## src/rtl/bbq_pair_sched_pkg.sv

```systemverilog
// Shared types for the paired bbq scheduler: heap op codes,
// default queue capacity and scheduler FSM states.
package bbq_pair_sched_pkg;

   typedef enum logic [1:0] {
      HEAP_OP_ENQUE      = 2'd0,
      HEAP_OP_DEQUE_MAX  = 2'd1,
      HEAP_OP_ENQUE_DEQUE = 2'd2
   } heap_op_t;

   localparam int BBQ_CAP_DEFAULT = 64;

   typedef enum logic [1:0] {
      INIT = 2'd0,
      RUN  = 2'd1,
      SWAP = 2'd2
   } sched_state_t;

endpackage

```

## src/rtl/bbq_pair_sched_occ.sv

```systemverilog
// Per-queue occupancy counter; inc and dec in the same cycle cancel.
module bbq_occ_tracker
   import bbq_pair_sched_pkg::*;
#(
   parameter int CAP = BBQ_CAP_DEFAULT,
   localparam int OW = $clog2(CAP + 1)
) (
   input  logic          clk,
   input  logic          rst,
   input  logic          inc,
   input  logic          dec,
   output logic [OW-1:0] occ,
   output logic          full,
   output logic          empty
);

   logic [OW-1:0] occ_q, occ_d;

   always_comb begin
      occ_d = occ_q;
      if (inc && !dec) occ_d = occ_q + 1'b1;
      else if (dec && !inc) occ_d = occ_q - 1'b1;
   end

   always_ff @(posedge clk) begin
      if (rst) occ_q <= '0;
      else occ_q <= occ_d;
   end

   assign occ   = occ_q;
   assign full  = (occ_q == OW'(CAP));
   assign empty = (occ_q == '0);

   always @(posedge clk) begin
      if (!rst) begin
         assert (!(inc && !dec && full));
         assert (!(dec && !inc && empty));
      end
   end

endmodule

```

## src/rtl/bbq_pair_sched.sv

```systemverilog
// Fill/drain ping-pong scheduler over two bbq heaps: enqueues fill one
// queue while max-dequeues drain the other; roles swap on threshold/empty.
module bbq_pair_sched
   import bbq_pair_sched_pkg::*;
#(
   parameter int DWIDTH       = 32,
   parameter int PRIOR_WIDTH  = 6,
   parameter int CAP          = BBQ_CAP_DEFAULT,
   parameter int SWAP_THRESH  = 10,
   parameter int MAX_INFLIGHT = 2,
   parameter int PEND_MAX     = 8,
   localparam int OW = $clog2(CAP + 1)
) (
   input  logic                   clk,
   input  logic                   rst,
   input  logic                   in_valid,
   output logic                   in_ready,
   input  logic [DWIDTH-1:0]      in_data,
   input  logic [PRIOR_WIDTH-1:0] in_prior,
   input  logic                   deq_req,
   output logic                   deq_req_ready,
   output logic                   out_valid,
   output logic [DWIDTH-1:0]      out_data,
   output logic [PRIOR_WIDTH-1:0] out_prior,
   input  logic                   bbq0_ready,
   output logic                   bbq0_in_valid,
   output heap_op_t               bbq0_in_op_type,
   output logic [DWIDTH-1:0]      bbq0_in_he_data,
   output logic [PRIOR_WIDTH-1:0] bbq0_in_he_prio,
   input  logic                   bbq0_out_valid,
   input  heap_op_t               bbq0_out_op_type,
   input  logic [DWIDTH-1:0]      bbq0_out_he_data,
   input  logic [PRIOR_WIDTH-1:0] bbq0_out_he_prio,
   input  logic                   bbq1_ready,
   output logic                   bbq1_in_valid,
   output heap_op_t               bbq1_in_op_type,
   output logic [DWIDTH-1:0]      bbq1_in_he_data,
   output logic [PRIOR_WIDTH-1:0] bbq1_in_he_prio,
   input  logic                   bbq1_out_valid,
   input  heap_op_t               bbq1_out_op_type,
   input  logic [DWIDTH-1:0]      bbq1_out_he_data,
   input  logic [PRIOR_WIDTH-1:0] bbq1_out_he_prio,
   output logic                   fill_sel,
   output logic [OW-1:0]          occ0,
   output logic [OW-1:0]          occ1
);

   localparam int FW = $clog2(SWAP_THRESH + 1);
   localparam int PW = $clog2(PEND_MAX + 1);
   localparam int IW = $clog2(MAX_INFLIGHT + 1);

   sched_state_t           state_q, state_d;
   logic                   fill_sel_q, fill_sel_d;
   logic [FW-1:0]          fill_cnt_q, fill_cnt_d;
   logic [PW-1:0]          pend_q, pend_d;
   logic [IW-1:0]          inflight_q, inflight_d;
   logic                   out_valid_q, out_valid_d;
   logic [DWIDTH-1:0]      out_data_q, out_data_d;
   logic [PRIOR_WIDTH-1:0] out_prior_q, out_prior_d;

   logic [1:0] inc, dec, full, empty;
   logic run, f_rdy, d_rdy, f_full, f_empty, d_empty;
   logic swap_go, enq_fire, deq_fire, deq_acc;
   logic resp0, resp1, resp_fire;

   bbq_occ_tracker #(.CAP(CAP)) u_occ0 (
      .clk(clk), .rst(rst), .inc(inc[0]), .dec(dec[0]),
      .occ(occ0), .full(full[0]), .empty(empty[0])
   );

   bbq_occ_tracker #(.CAP(CAP)) u_occ1 (
      .clk(clk), .rst(rst), .inc(inc[1]), .dec(dec[1]),
      .occ(occ1), .full(full[1]), .empty(empty[1])
   );

   assign run     = (state_q == RUN);
   assign f_rdy   = fill_sel_q ? bbq1_ready : bbq0_ready;
   assign d_rdy   = fill_sel_q ? bbq0_ready : bbq1_ready;
   assign f_full  = full[fill_sel_q];
   assign f_empty = empty[fill_sel_q];
   assign d_empty = empty[~fill_sel_q];

   // Swap only with nothing in flight so responses always come from D.
   assign swap_go = run && (inflight_q == '0) &&
                    ((fill_cnt_q == FW'(SWAP_THRESH)) ||
                     (d_empty && !f_empty && (pend_q != '0)));

   assign in_ready = run && f_rdy && !f_full &&
                     (fill_cnt_q < FW'(SWAP_THRESH));
   assign enq_fire = in_valid && in_ready;
   assign deq_fire = run && !swap_go && (pend_q != '0) && !d_empty &&
                     d_rdy && (inflight_q < IW'(MAX_INFLIGHT));

   assign deq_req_ready = (state_q != INIT) && (pend_q < PW'(PEND_MAX));
   assign deq_acc       = deq_req && deq_req_ready;

   assign resp0 = bbq0_out_valid && (bbq0_out_op_type == HEAP_OP_DEQUE_MAX);
   assign resp1 = bbq1_out_valid && (bbq1_out_op_type == HEAP_OP_DEQUE_MAX);
   assign resp_fire = (resp0 || resp1) && (inflight_q != '0) &&
                      (state_q != INIT);

   always_ff @(posedge clk) begin
      if (rst) state_q <= INIT;
      else state_q <= state_d;
   end

   always_comb begin
      state_d = state_q;
      unique case (state_q)
         INIT: if (bbq0_ready && bbq1_ready) state_d = RUN;
         RUN:  if (swap_go) state_d = SWAP;
         SWAP: state_d = RUN;
         default: state_d = INIT;
      endcase
   end

   always_comb begin
      bbq0_in_valid   = 1'b0;
      bbq0_in_op_type = HEAP_OP_ENQUE;
      bbq0_in_he_data = '0;
      bbq0_in_he_prio = '0;
      bbq1_in_valid   = 1'b0;
      bbq1_in_op_type = HEAP_OP_ENQUE;
      bbq1_in_he_data = '0;
      bbq1_in_he_prio = '0;
      inc = '0;
      dec = '0;
      if (enq_fire) begin
         inc[fill_sel_q] = 1'b1;
         if (fill_sel_q) begin
            bbq1_in_valid   = 1'b1;
            bbq1_in_he_data = in_data;
            bbq1_in_he_prio = in_prior;
         end else begin
            bbq0_in_valid   = 1'b1;
            bbq0_in_he_data = in_data;
            bbq0_in_he_prio = in_prior;
         end
      end
      if (deq_fire) begin
         dec[~fill_sel_q] = 1'b1;
         if (fill_sel_q) begin
            bbq0_in_valid   = 1'b1;
            bbq0_in_op_type = HEAP_OP_DEQUE_MAX;
         end else begin
            bbq1_in_valid   = 1'b1;
            bbq1_in_op_type = HEAP_OP_DEQUE_MAX;
         end
      end
   end

   always_comb begin
      fill_sel_d = fill_sel_q;
      fill_cnt_d = fill_cnt_q;
      if (state_q == SWAP) begin
         fill_sel_d = ~fill_sel_q;
         fill_cnt_d = '0;
      end else if (enq_fire) begin
         fill_cnt_d = fill_cnt_q + 1'b1;
      end
      pend_d      = pend_q + PW'(deq_acc) - PW'(deq_fire);
      inflight_d  = inflight_q + IW'(deq_fire) - IW'(resp_fire);
      out_valid_d = resp_fire;
      out_data_d  = '0;
      out_prior_d = '0;
      if (resp_fire) begin
         out_data_d  = resp0 ? bbq0_out_he_data : bbq1_out_he_data;
         out_prior_d = resp0 ? bbq0_out_he_prio : bbq1_out_he_prio;
      end
   end

   always_ff @(posedge clk) begin
      if (rst) begin
         fill_sel_q  <= 1'b0;
         fill_cnt_q  <= '0;
         pend_q      <= '0;
         inflight_q  <= '0;
         out_valid_q <= 1'b0;
         out_data_q  <= '0;
         out_prior_q <= '0;
      end else begin
         fill_sel_q  <= fill_sel_d;
         fill_cnt_q  <= fill_cnt_d;
         pend_q      <= pend_d;
         inflight_q  <= inflight_d;
         out_valid_q <= out_valid_d;
         out_data_q  <= out_data_d;
         out_prior_q <= out_prior_d;
      end
   end

   assign fill_sel  = fill_sel_q;
   assign out_valid = out_valid_q;
   assign out_data  = out_data_q;
   assign out_prior = out_prior_q;

   always @(posedge clk) begin
      if (!rst) begin
         assert (pend_q <= PW'(PEND_MAX));
         assert (inflight_q <= IW'(MAX_INFLIGHT));
         assert (!(resp0 && resp1));
      end
   end

endmodule

```

## config.mk

```make
export PLATFORM = asap7
export DESIGN_NAME = bbq_pair_sched
export DESIGN_NICKNAME = d
export VERILOG_FILES = /design/src/rtl/bbq_pair_sched_pkg.sv /design/src/rtl/bbq_pair_sched_occ.sv /design/src/rtl/bbq_pair_sched.sv
export SDC_FILE = /design/constraint.sdc
export NUM_CORES = 1
export LEC_CHECK = 0
export BUFFER_PORTS_ARGS = -buffer_cell BUFx2_ASAP7_75t_R
export CORE_MARGIN = 1
export CORE_UTILIZATION = 47
export CORNER = BC
export CTS_CLUSTER_SIZE = 8
export DETAILED_ROUTE_END_ITERATION = 6
export GPL_ROUTABILITY_DRIVEN = 0
export PLACE_DENSITY_LB_ADDON = 0.05
export REMOVE_ABC_BUFFERS = 1
export SYNTH_ARGS = -nofsm -noshare
export SYNTH_HDL_FRONTEND = slang
export SYNTH_SLANG_ARGS = --single-unit
export TNS_END_PERCENT = 10
```

## constraint.sdc

```tcl
# times in ps, capacitances in fF
create_clock -name clk -period 361 [get_ports clk]
set_input_delay 72.2 -clock clk [delete_from_list [all_inputs] [get_ports clk]]
set_output_delay 72.2 -clock clk [all_outputs]
set_load 1 [all_outputs]
```

==> metrics.log, run 1 <==
[metrics] final worst hold slack: 40.1 ps
[metrics] fraction of the mapped netlist area in simple logic gates: 0.366
[metrics] max incr delay on CP: ~54 ps
[metrics] Post-Route Skew: 3.56 ps
[metrics] count of mapped cells out of synthesis: 543
[metrics] proportion of total power due to net switching: 0.261
[metrics] total leakage power: just under 60 nW
[metrics] clock tree from TritonCTS: done
[metrics] largest net degree at the start of global routing: 43
[metrics] final critical delay including setup and external delays: between 300 and 400 ps
[metrics] Switch Pwr: about 0.16 mW
[metrics] Most used DFF post-synth: DFFHQNx1_ASAP7_75t_R
[metrics] DIE AREA: 180 um2
[metrics] worst slew margin relative to its limit: 0.752
[metrics] overall via count from detail_route: between 5k and 6k
[metrics] Tightest Pin Transition: roughly 79 ps
[metrics] I/O Pins: ~260
[metrics] Largest delay share family, worst path: simple AND/OR/NAND/NOR gates
[metrics] antenna diode count: 0
[metrics] fraction of final layout cells with drive strength greater than 1: 0.617
[metrics] sinks on the clock net: 66
[metrics] Final Power: roughly 0.62 mW
[metrics] hold buffers post-CTS: 0
[metrics] proportion of power drawn by combinational gates: 0.157
[metrics] Slew Viols, Final: 0
[metrics] router iterations before antenna repair: 3
[metrics] # Max-Cap Violations: 0
[metrics] count of yosys warnings during synthesis: 1
[metrics] relative contribution of the clock network to total power: 0.392
[metrics] Core Footprint: around 130 um2
[metrics] dpl ws: 42.2 ps
[metrics] M3 WL: 671 um
[metrics] clock buffer count from CTS: 9
[metrics] row count: 42
[metrics] compound-gate portion of the synthesized area: 0.180
[metrics] Clock Path Buffers: 2
[metrics] part of the cycle the worst path needs: 0.970
[metrics] final setup slack of the worst path: approximately 11 ps
[metrics] crit path capture type: primary output
[metrics] M2 WL: about 510 um
[metrics] amount of wire on M4 after detailed routing: roughly 220 um
[metrics] residual overflow from global routing: 0
[metrics] synthesized-area fraction occupied by xor and xnor cells: 0.0157
[metrics] via count of the first global-routing pass: 5,211
[metrics] H-tree depth reported by CTS: 3
[metrics] final WL: approximately 1.5 mm
[metrics] adder-cell share of the synthesized area: 0.0166
[metrics] post-detailed-route count of antenna-violating nets: 0
[metrics] Cell Int Power: about 0.46 mW
[metrics] critical path start-end classification: register to primary output
[metrics] die width: 13.4 um
[metrics] final hold violation count: 0
[metrics] Via density: 5.99
[metrics] data arrival time of the critical path: 278 ps
[metrics] height of the die: around 13 um
[metrics] number of distinct standard cells referenced by the synthesized netlist: 36
[metrics] Worst setup SP type: register
[metrics] port buffer count: ~260
[metrics] clock tree root buffer cell: BUFx4_ASAP7_75t_R
[metrics] sequential share of the synthesized area: 0.314
[metrics] crit-path max FO: 42
[metrics] critical-path cell list: AND4x2, AO31x2, OR2x2, INVx1, BUFx3, AND2x2, BUFx2
[metrics] power density over cell area: 7520 mW/mm2
[metrics] global-route wire length before repair: 2.36 mm
[metrics] worst supply voltage drop on vdd: ~0.0037 V
[metrics] layout-stage area growth over the synthesis result: 35.1%
[metrics] Netlist Area Pre-Place: between 60 and 70 um2
[metrics] required time of the worst setup path: between 200 and 300 ps
[metrics] unrepaired setup endpoints after global routing: no
[metrics] proportion of synthesized flip-flops having asynchronous set or reset: 0
[metrics] Iter 0 DRT Violations: approximately 120
[metrics] mean instance size in the synthesized netlist: ~0.11 um2
[metrics] sequential fraction of design power: 0.452
[metrics] outcome: finished, final reports clean
[metrics] post-layout net count: 922
[metrics] share of the core filled with cells: 0.641
[metrics] highest clock rate: 2860 MHz
[metrics] number of storage elements in the synthesis netlist: 66
[metrics] final setup violation count: 0
[metrics] cell type of the slowest stage on the worst timing path: DFFHQNx2_ASAP7_75t_R
[metrics] CP bufs+invs: 3
[metrics] type of the most critical hold path: register to register
[metrics] highest routing layer actually used: M5
[metrics] half-perimeter wire length of the detailed placement result: ~1.2 mm
[metrics] main combinational cell family by area after synthesis: simple AND/OR/NAND/NOR gates
[metrics] clock-pin slew of the registers on the worst-case setup and hold paths: around 20 ps
[metrics] Initial Util: 0.475
[metrics] Wirelength per Cell: about 1.7 um
[metrics] TNS Setup: 0 ps
[metrics] DRC violation count after routing: 0
[metrics] Overall Global Routing Usage: 0.100
[metrics] later-pin clock latency in the skew report: 48 ps
-- metrics by stage --
stage               instances  area [um2]
floorplan                 508        58.2
global placement          862        80.5
detailed placement        862        80.5
CTS                       878        82.6
global route              880        82.9
finish                    880        82.9
-- routing by layer --
metal,track usage,vias to the layer above
M7,0,-
M6,0,0
M5,0.0413,0
M4,0.0623,124
M3,0.189,397
M2,0.201,2539
M1,-,2215
-- kinds of logic (layout without fill, tap and decap cells) --
| logic type | after synthesis | count (layout) |
|---|---|---|
| simple gates | 248 | 248 |
| buf+inv | 114 | 366 |
| compound gates | 103 | 103 |
| flops | 66 | 66 |
| xor+xnor | 6 | 6 |
| fa+ha+maj | 5 | 5 |
| other cells | 1 | 2 |
-- sequential cells by signal, indices dropped and copies added (netlist names) --
name        cells
fill_sel        1
u_occ1.occ      7
inflight_q      2
out_prior       6
out_valid       1
out_data       32
fill_cnt_q      4
pend_q          4
state_q         2
u_occ0.occ      7
-- synth_stat cells (4+ instances only) --
cell / number / area [um2]
OR5x1_ASAP7_75t_R: 6 / 0.700
OA21x2_ASAP7_75t_R: 8 / 0.816
AND3x1_ASAP7_75t_R: 20 / 1.75
OR3x1_ASAP7_75t_R: 5 / 0.437
AO22x1_ASAP7_75t_R: 5 / 0.656
AO21x1_ASAP7_75t_R: 58 / 5.07
DFFHQNx1_ASAP7_75t_R: 66 / 19.2
XNOR2x2_ASAP7_75t_R: 6 / 0.962
OA211x2_ASAP7_75t_R: 5 / 0.583
BUFx6f_ASAP7_75t_R: 6 / 0.875
FAx1_ASAP7_75t_R: 5 / 1.02
AOI21x1_ASAP7_75t_R: 9 / 1.05
NAND2x1_ASAP7_75t_R: 17 / 1.49
AND2x2_ASAP7_75t_R: 164 / 14.3
INVx1_ASAP7_75t_R: 76 / 3.32
OAI21x1_ASAP7_75t_R: 5 / 0.583
OR4x1_ASAP7_75t_R: 11 / 1.12
NOR2x1_ASAP7_75t_R: 10 / 0.875
AOI211x1_ASAP7_75t_R: 4 / 0.700
BUFx2_ASAP7_75t_R: 27 / 1.97
-- power by group through the flow --
stage                     combinational [mW]  clock, mW  sequential, mW
after floorplan                       0.0532          0           0.292
after global placement                0.0968          0           0.292
after CTS                             0.0978      0.248           0.281
final                                 0.0975      0.244           0.282
after global routing                   0.102      0.257           0.281
after detailed placement              0.0976          0           0.292
-- layout by cell type (no fill, tap or decap), types with 3 or more instances in the layout --
cell type / Yosys / layout
AND2x2_ASAP7_75t_R: 164 / 164
AND3x1_ASAP7_75t_R: 20 / 20
AND4x1_ASAP7_75t_R: 3 / 3
AO21x1_ASAP7_75t_R: 58 / 58
AO22x1_ASAP7_75t_R: 5 / 5
AOI211x1_ASAP7_75t_R: 4 / 4
AOI21x1_ASAP7_75t_R: 9 / 9
AOI221x1_ASAP7_75t_R: 3 / 3
BUFx2_ASAP7_75t_R: 27 / 261
BUFx3_ASAP7_75t_R: 1 / 11
BUFx4_ASAP7_75t_R: 0 / 9
DFFHQNx1_ASAP7_75t_R: 66 / 61
DFFHQNx2_ASAP7_75t_R: 0 / 5
FAx1_ASAP7_75t_R: 5 / 5
INVx1_ASAP7_75t_R: 76 / 76
NAND2x1_ASAP7_75t_R: 17 / 17
NOR2x1_ASAP7_75t_R: 10 / 10
OA211x2_ASAP7_75t_R: 5 / 5
OA21x2_ASAP7_75t_R: 8 / 8
OAI21x1_ASAP7_75t_R: 5 / 5
OR2x2_ASAP7_75t_R: 3 / 3
OR3x1_ASAP7_75t_R: 5 / 5
OR4x1_ASAP7_75t_R: 11 / 10
OR5x1_ASAP7_75t_R: 6 / 6
XNOR2x2_ASAP7_75t_R: 6 / 6
-- cell type report --
type,count,area [um2]
fillers,732,46.3
multi-input cells,362,35.5
repair buffers,272,20.0
flip-flops and latches,66,19.3
inverters,78,3.44
well taps,84,2.45
clock buffers,11,1.59
clock inverters,5,0.510
tie cells,2,0.0875
-- worst paths after layout --
kind	from	to	cells after the start	slack [ps]
max	u_occ1.occ[4]	bbq1_in_he_data[3]	7	11
min	fill_cnt_q[3]	fill_cnt_q[3]	1	40
max reg2reg	u_occ0.occ[2]	u_occ0.occ[5]	11	66
min reg2reg	fill_cnt_q[3]	fill_cnt_q[3]	1	40
-- repair_timing --
action / in CTS / in global routing
setup buffers: 0 / 2
resized for setup: 1 / 5
endpoints found under the setup margin: 33 / 60
Note: power is estimated with default switching activity, not from simulation.
==> run 2, diff against run 1 <==
--- a/config.mk
+++ b/config.mk
@@ -7,8 +7,9 @@
 export LEC_CHECK = 0
 export BUFFER_PORTS_ARGS = -buffer_cell BUFx2_ASAP7_75t_R
 export CORE_MARGIN = 1
-export CORE_UTILIZATION = 47
+export CORE_UTILIZATION = 48
 export CORNER = BC
+export CTS_BUF_LIST = BUFx8_ASAP7_75t_R
 export CTS_CLUSTER_SIZE = 8
 export DETAILED_ROUTE_END_ITERATION = 6
 export GPL_ROUTABILITY_DRIVEN = 0
==> run 2 against run 1 <==
Worst setup slack better by 2.5 ps. Clock skew is 1.1 ps lower. Final area decreased by 0.26%. Sequential power about the same. Worst hold slack better by 1.1 ps. Register-to-register slack got worse by 8 ps. Power grew 3.0%. First-iteration DRC count decreased by 56%. Final cell count fell by 0.68%. Critical path depth unchanged. Critical path type unchanged. Critical endpoint is now bbq0_in_he_data[20].
==> metrics.log, run 2 (synthesized netlist as in run 1, its figures left out) <==
[metrics] flip-flop count of the largest register after layout: 32
[metrics] DIE AREA: 177 um2
[metrics] final hold violation count: 0
[metrics] final setup slack of the worst path: 13.4 ps
[metrics] post-layout net count: between 900 and 1k
[metrics] Clock Path Buffers: 2
[metrics] required time of the worst setup path: between 200 and 300 ps
[metrics] area of combinational cells with multiple inputs: 35.5 um2
[metrics] half-perimeter wire length of the detailed placement result: 1.27 mm
[metrics] later-pin clock latency in the skew report: 40 ps
[metrics] final WL: 1.53 mm
[metrics] H-tree depth reported by CTS: 3
[metrics] part of the cycle the worst path needs: 0.963
[metrics] share of the core filled with cells: 0.665
[metrics] Overall Global Routing Usage: 0.104
[metrics] max incr delay on CP: approximately 57 ps
[metrics] highest clock rate: about 2900 MHz
[metrics] instance count after placement with tap cells included: approximately 860
[metrics] dpl ws: about 38 ps
[metrics] via count of the first global-routing pass: between 5k and 6k
[metrics] fraction of final layout cells with drive strength greater than 1: 0.607
[metrics] power density over cell area: just under 8000 mW/mm2
[metrics] standard cell area after detailed placement: 80.3 um2
[metrics] worst supply voltage drop on vdd: between 0.003 and 0.004 V
[metrics] M2 WL: between 500 and 600 um
[metrics] outcome: finished, final reports clean
[metrics] clock tree root buffer cell: BUFx8_ASAP7_75t_R
[metrics] layout-stage area growth over the synthesis result: 34.7%
[metrics] CTS resizes: 0
[metrics] Iter 0 DRT Violations: 52
[metrics] crit-path max FO: slightly above 40
[metrics] cell type of the slowest stage on the worst timing path: DFFHQNx1_ASAP7_75t_R
[metrics] global-route wire length before repair: roughly 2.4 mm
[metrics] Initial Util: 0.493
[metrics] DRC violation count after routing: 0
[metrics] data arrival time of the critical path: ~280 ps
[metrics] final critical delay including setup and external delays: approximately 350 ps
[metrics] sinks on the clock net: 66
[metrics] final instance area: 82.6 um2
[metrics] commonest cells after routing, fill and taps aside: BUFx2_ASAP7_75t_R, AND2x2_ASAP7_75t_R, INVx1_ASAP7_75t_R
[metrics] CP bufs+invs: 3
[metrics] # Max-Cap Violations: 0
[metrics] total leakage power: 57.9 nW
[metrics] Via density: around 6.1
[metrics] post-detailed-route count of antenna-violating nets: 0
[metrics] Core Footprint: approximately 120 um2
[metrics] Worst setup SP type: register
[metrics] I/O Pins: ~260
[metrics] clock buffer count from CTS: 9
[metrics] largest net degree at the start of global routing: 43
[metrics] antenna diode count: 0
[metrics] row count: ~40
[metrics] critical path start-end classification: register to primary output
[metrics] router iterations before antenna repair: 3
[metrics] residual overflow from global routing: 0
[metrics] Largest delay share family, worst path: simple AND/OR/NAND/NOR gates
[metrics] hold buffers post-CTS: 0
[metrics] Slew Viols, Final: 0
[metrics] die width: roughly 13 um
[metrics] overall via count from detail_route: 5,327
[metrics] unrepaired setup endpoints after global routing: no
[metrics] clock-pin slew of the registers on the worst-case setup and hold paths: 12 ps
[metrics] non-filler instance count after layout: between 800 and 900
[metrics] M3 WL: between 600 and 700 um
[metrics] port buffer count: around 260
[metrics] fill cell instance count of the final layout: 680
[metrics] critical-path cell list: AND4x1, AO31x2, OR2x2, INVx1, BUFx3, AND2x2, BUFx2
[metrics] worst slew margin relative to its limit: 0.405
[metrics] Post-Route Skew: between 2 and 2.5 ps
[metrics] area occupied by registers: between 15 and 20 um2
[metrics] height of the die: roughly 13 um
[metrics] final setup violation count: 0
[metrics] clock tree from TritonCTS: done
[metrics] type of the most critical hold path: register to register
[metrics] buffers inserted during post-CTS setup optimization: 0
[metrics] crit path capture type: primary output
[metrics] amount of wire on M4 after detailed routing: 240 um
[metrics] Tightest Pin Transition: 191 ps
[metrics] most common cell after layout, fill and taps aside: BUFx2_ASAP7_75t_R
[metrics] Wirelength per Cell: approximately 1.8 um
run 2: final cells by class:
cell class,instances,share of cell area
clock buffers,11,0.0233
clock inverters,5,0.00547
inverters,78,0.0416
multi-input cells,362,0.429
flip-flops and latches,66,0.233
well taps,82,0.0289
tie cells,2,0.00106
repair buffers,268,0.238
run 2: per-layer routing:
metal  global-route usage  up-vias  part of all wire
M1                      -     2207                 -
M4                 0.0725      131              0.16
M3                  0.190      425              0.43
M7                      0        -                 0
M5                 0.0466        0             0.071
M2                  0.208     2564              0.34
M6                      0        0                 0
run 2: worst paths after layout:
kind / endpoint / cells past startpoint / from / slack (ps)
hold / removal: fill_cnt_q[3] / 1 / fill_cnt_q[3] / 41
hold reg to reg: fill_cnt_q[3] / 1 / fill_cnt_q[3] / 41
setup reg to reg: u_occ1.occ[5] / 11 / u_occ1.occ[4] / 57
setup / recovery: bbq0_in_he_data[20] / 7 / u_occ0.occ[3] / 13
run 2: where the power goes:
part           switching, mW  internal [mW]  total, mW
logic                 0.0402         0.0567     0.0970
registers            0.00393          0.279      0.283
clock network          0.115          0.146      0.262
total                  0.159          0.483      0.642
run 2: per-stage QoR:
step	power, mW	setup TNS, ps	hold slack, ps
final	0.642	0	41.2
after CTS	0.646	0	40.9
after detailed placement	0.389	0	40.6
after global routing	0.660	0	42.4
after floorplan	0.345	-55.5	38.7
after global placement	0.388	0	40.0
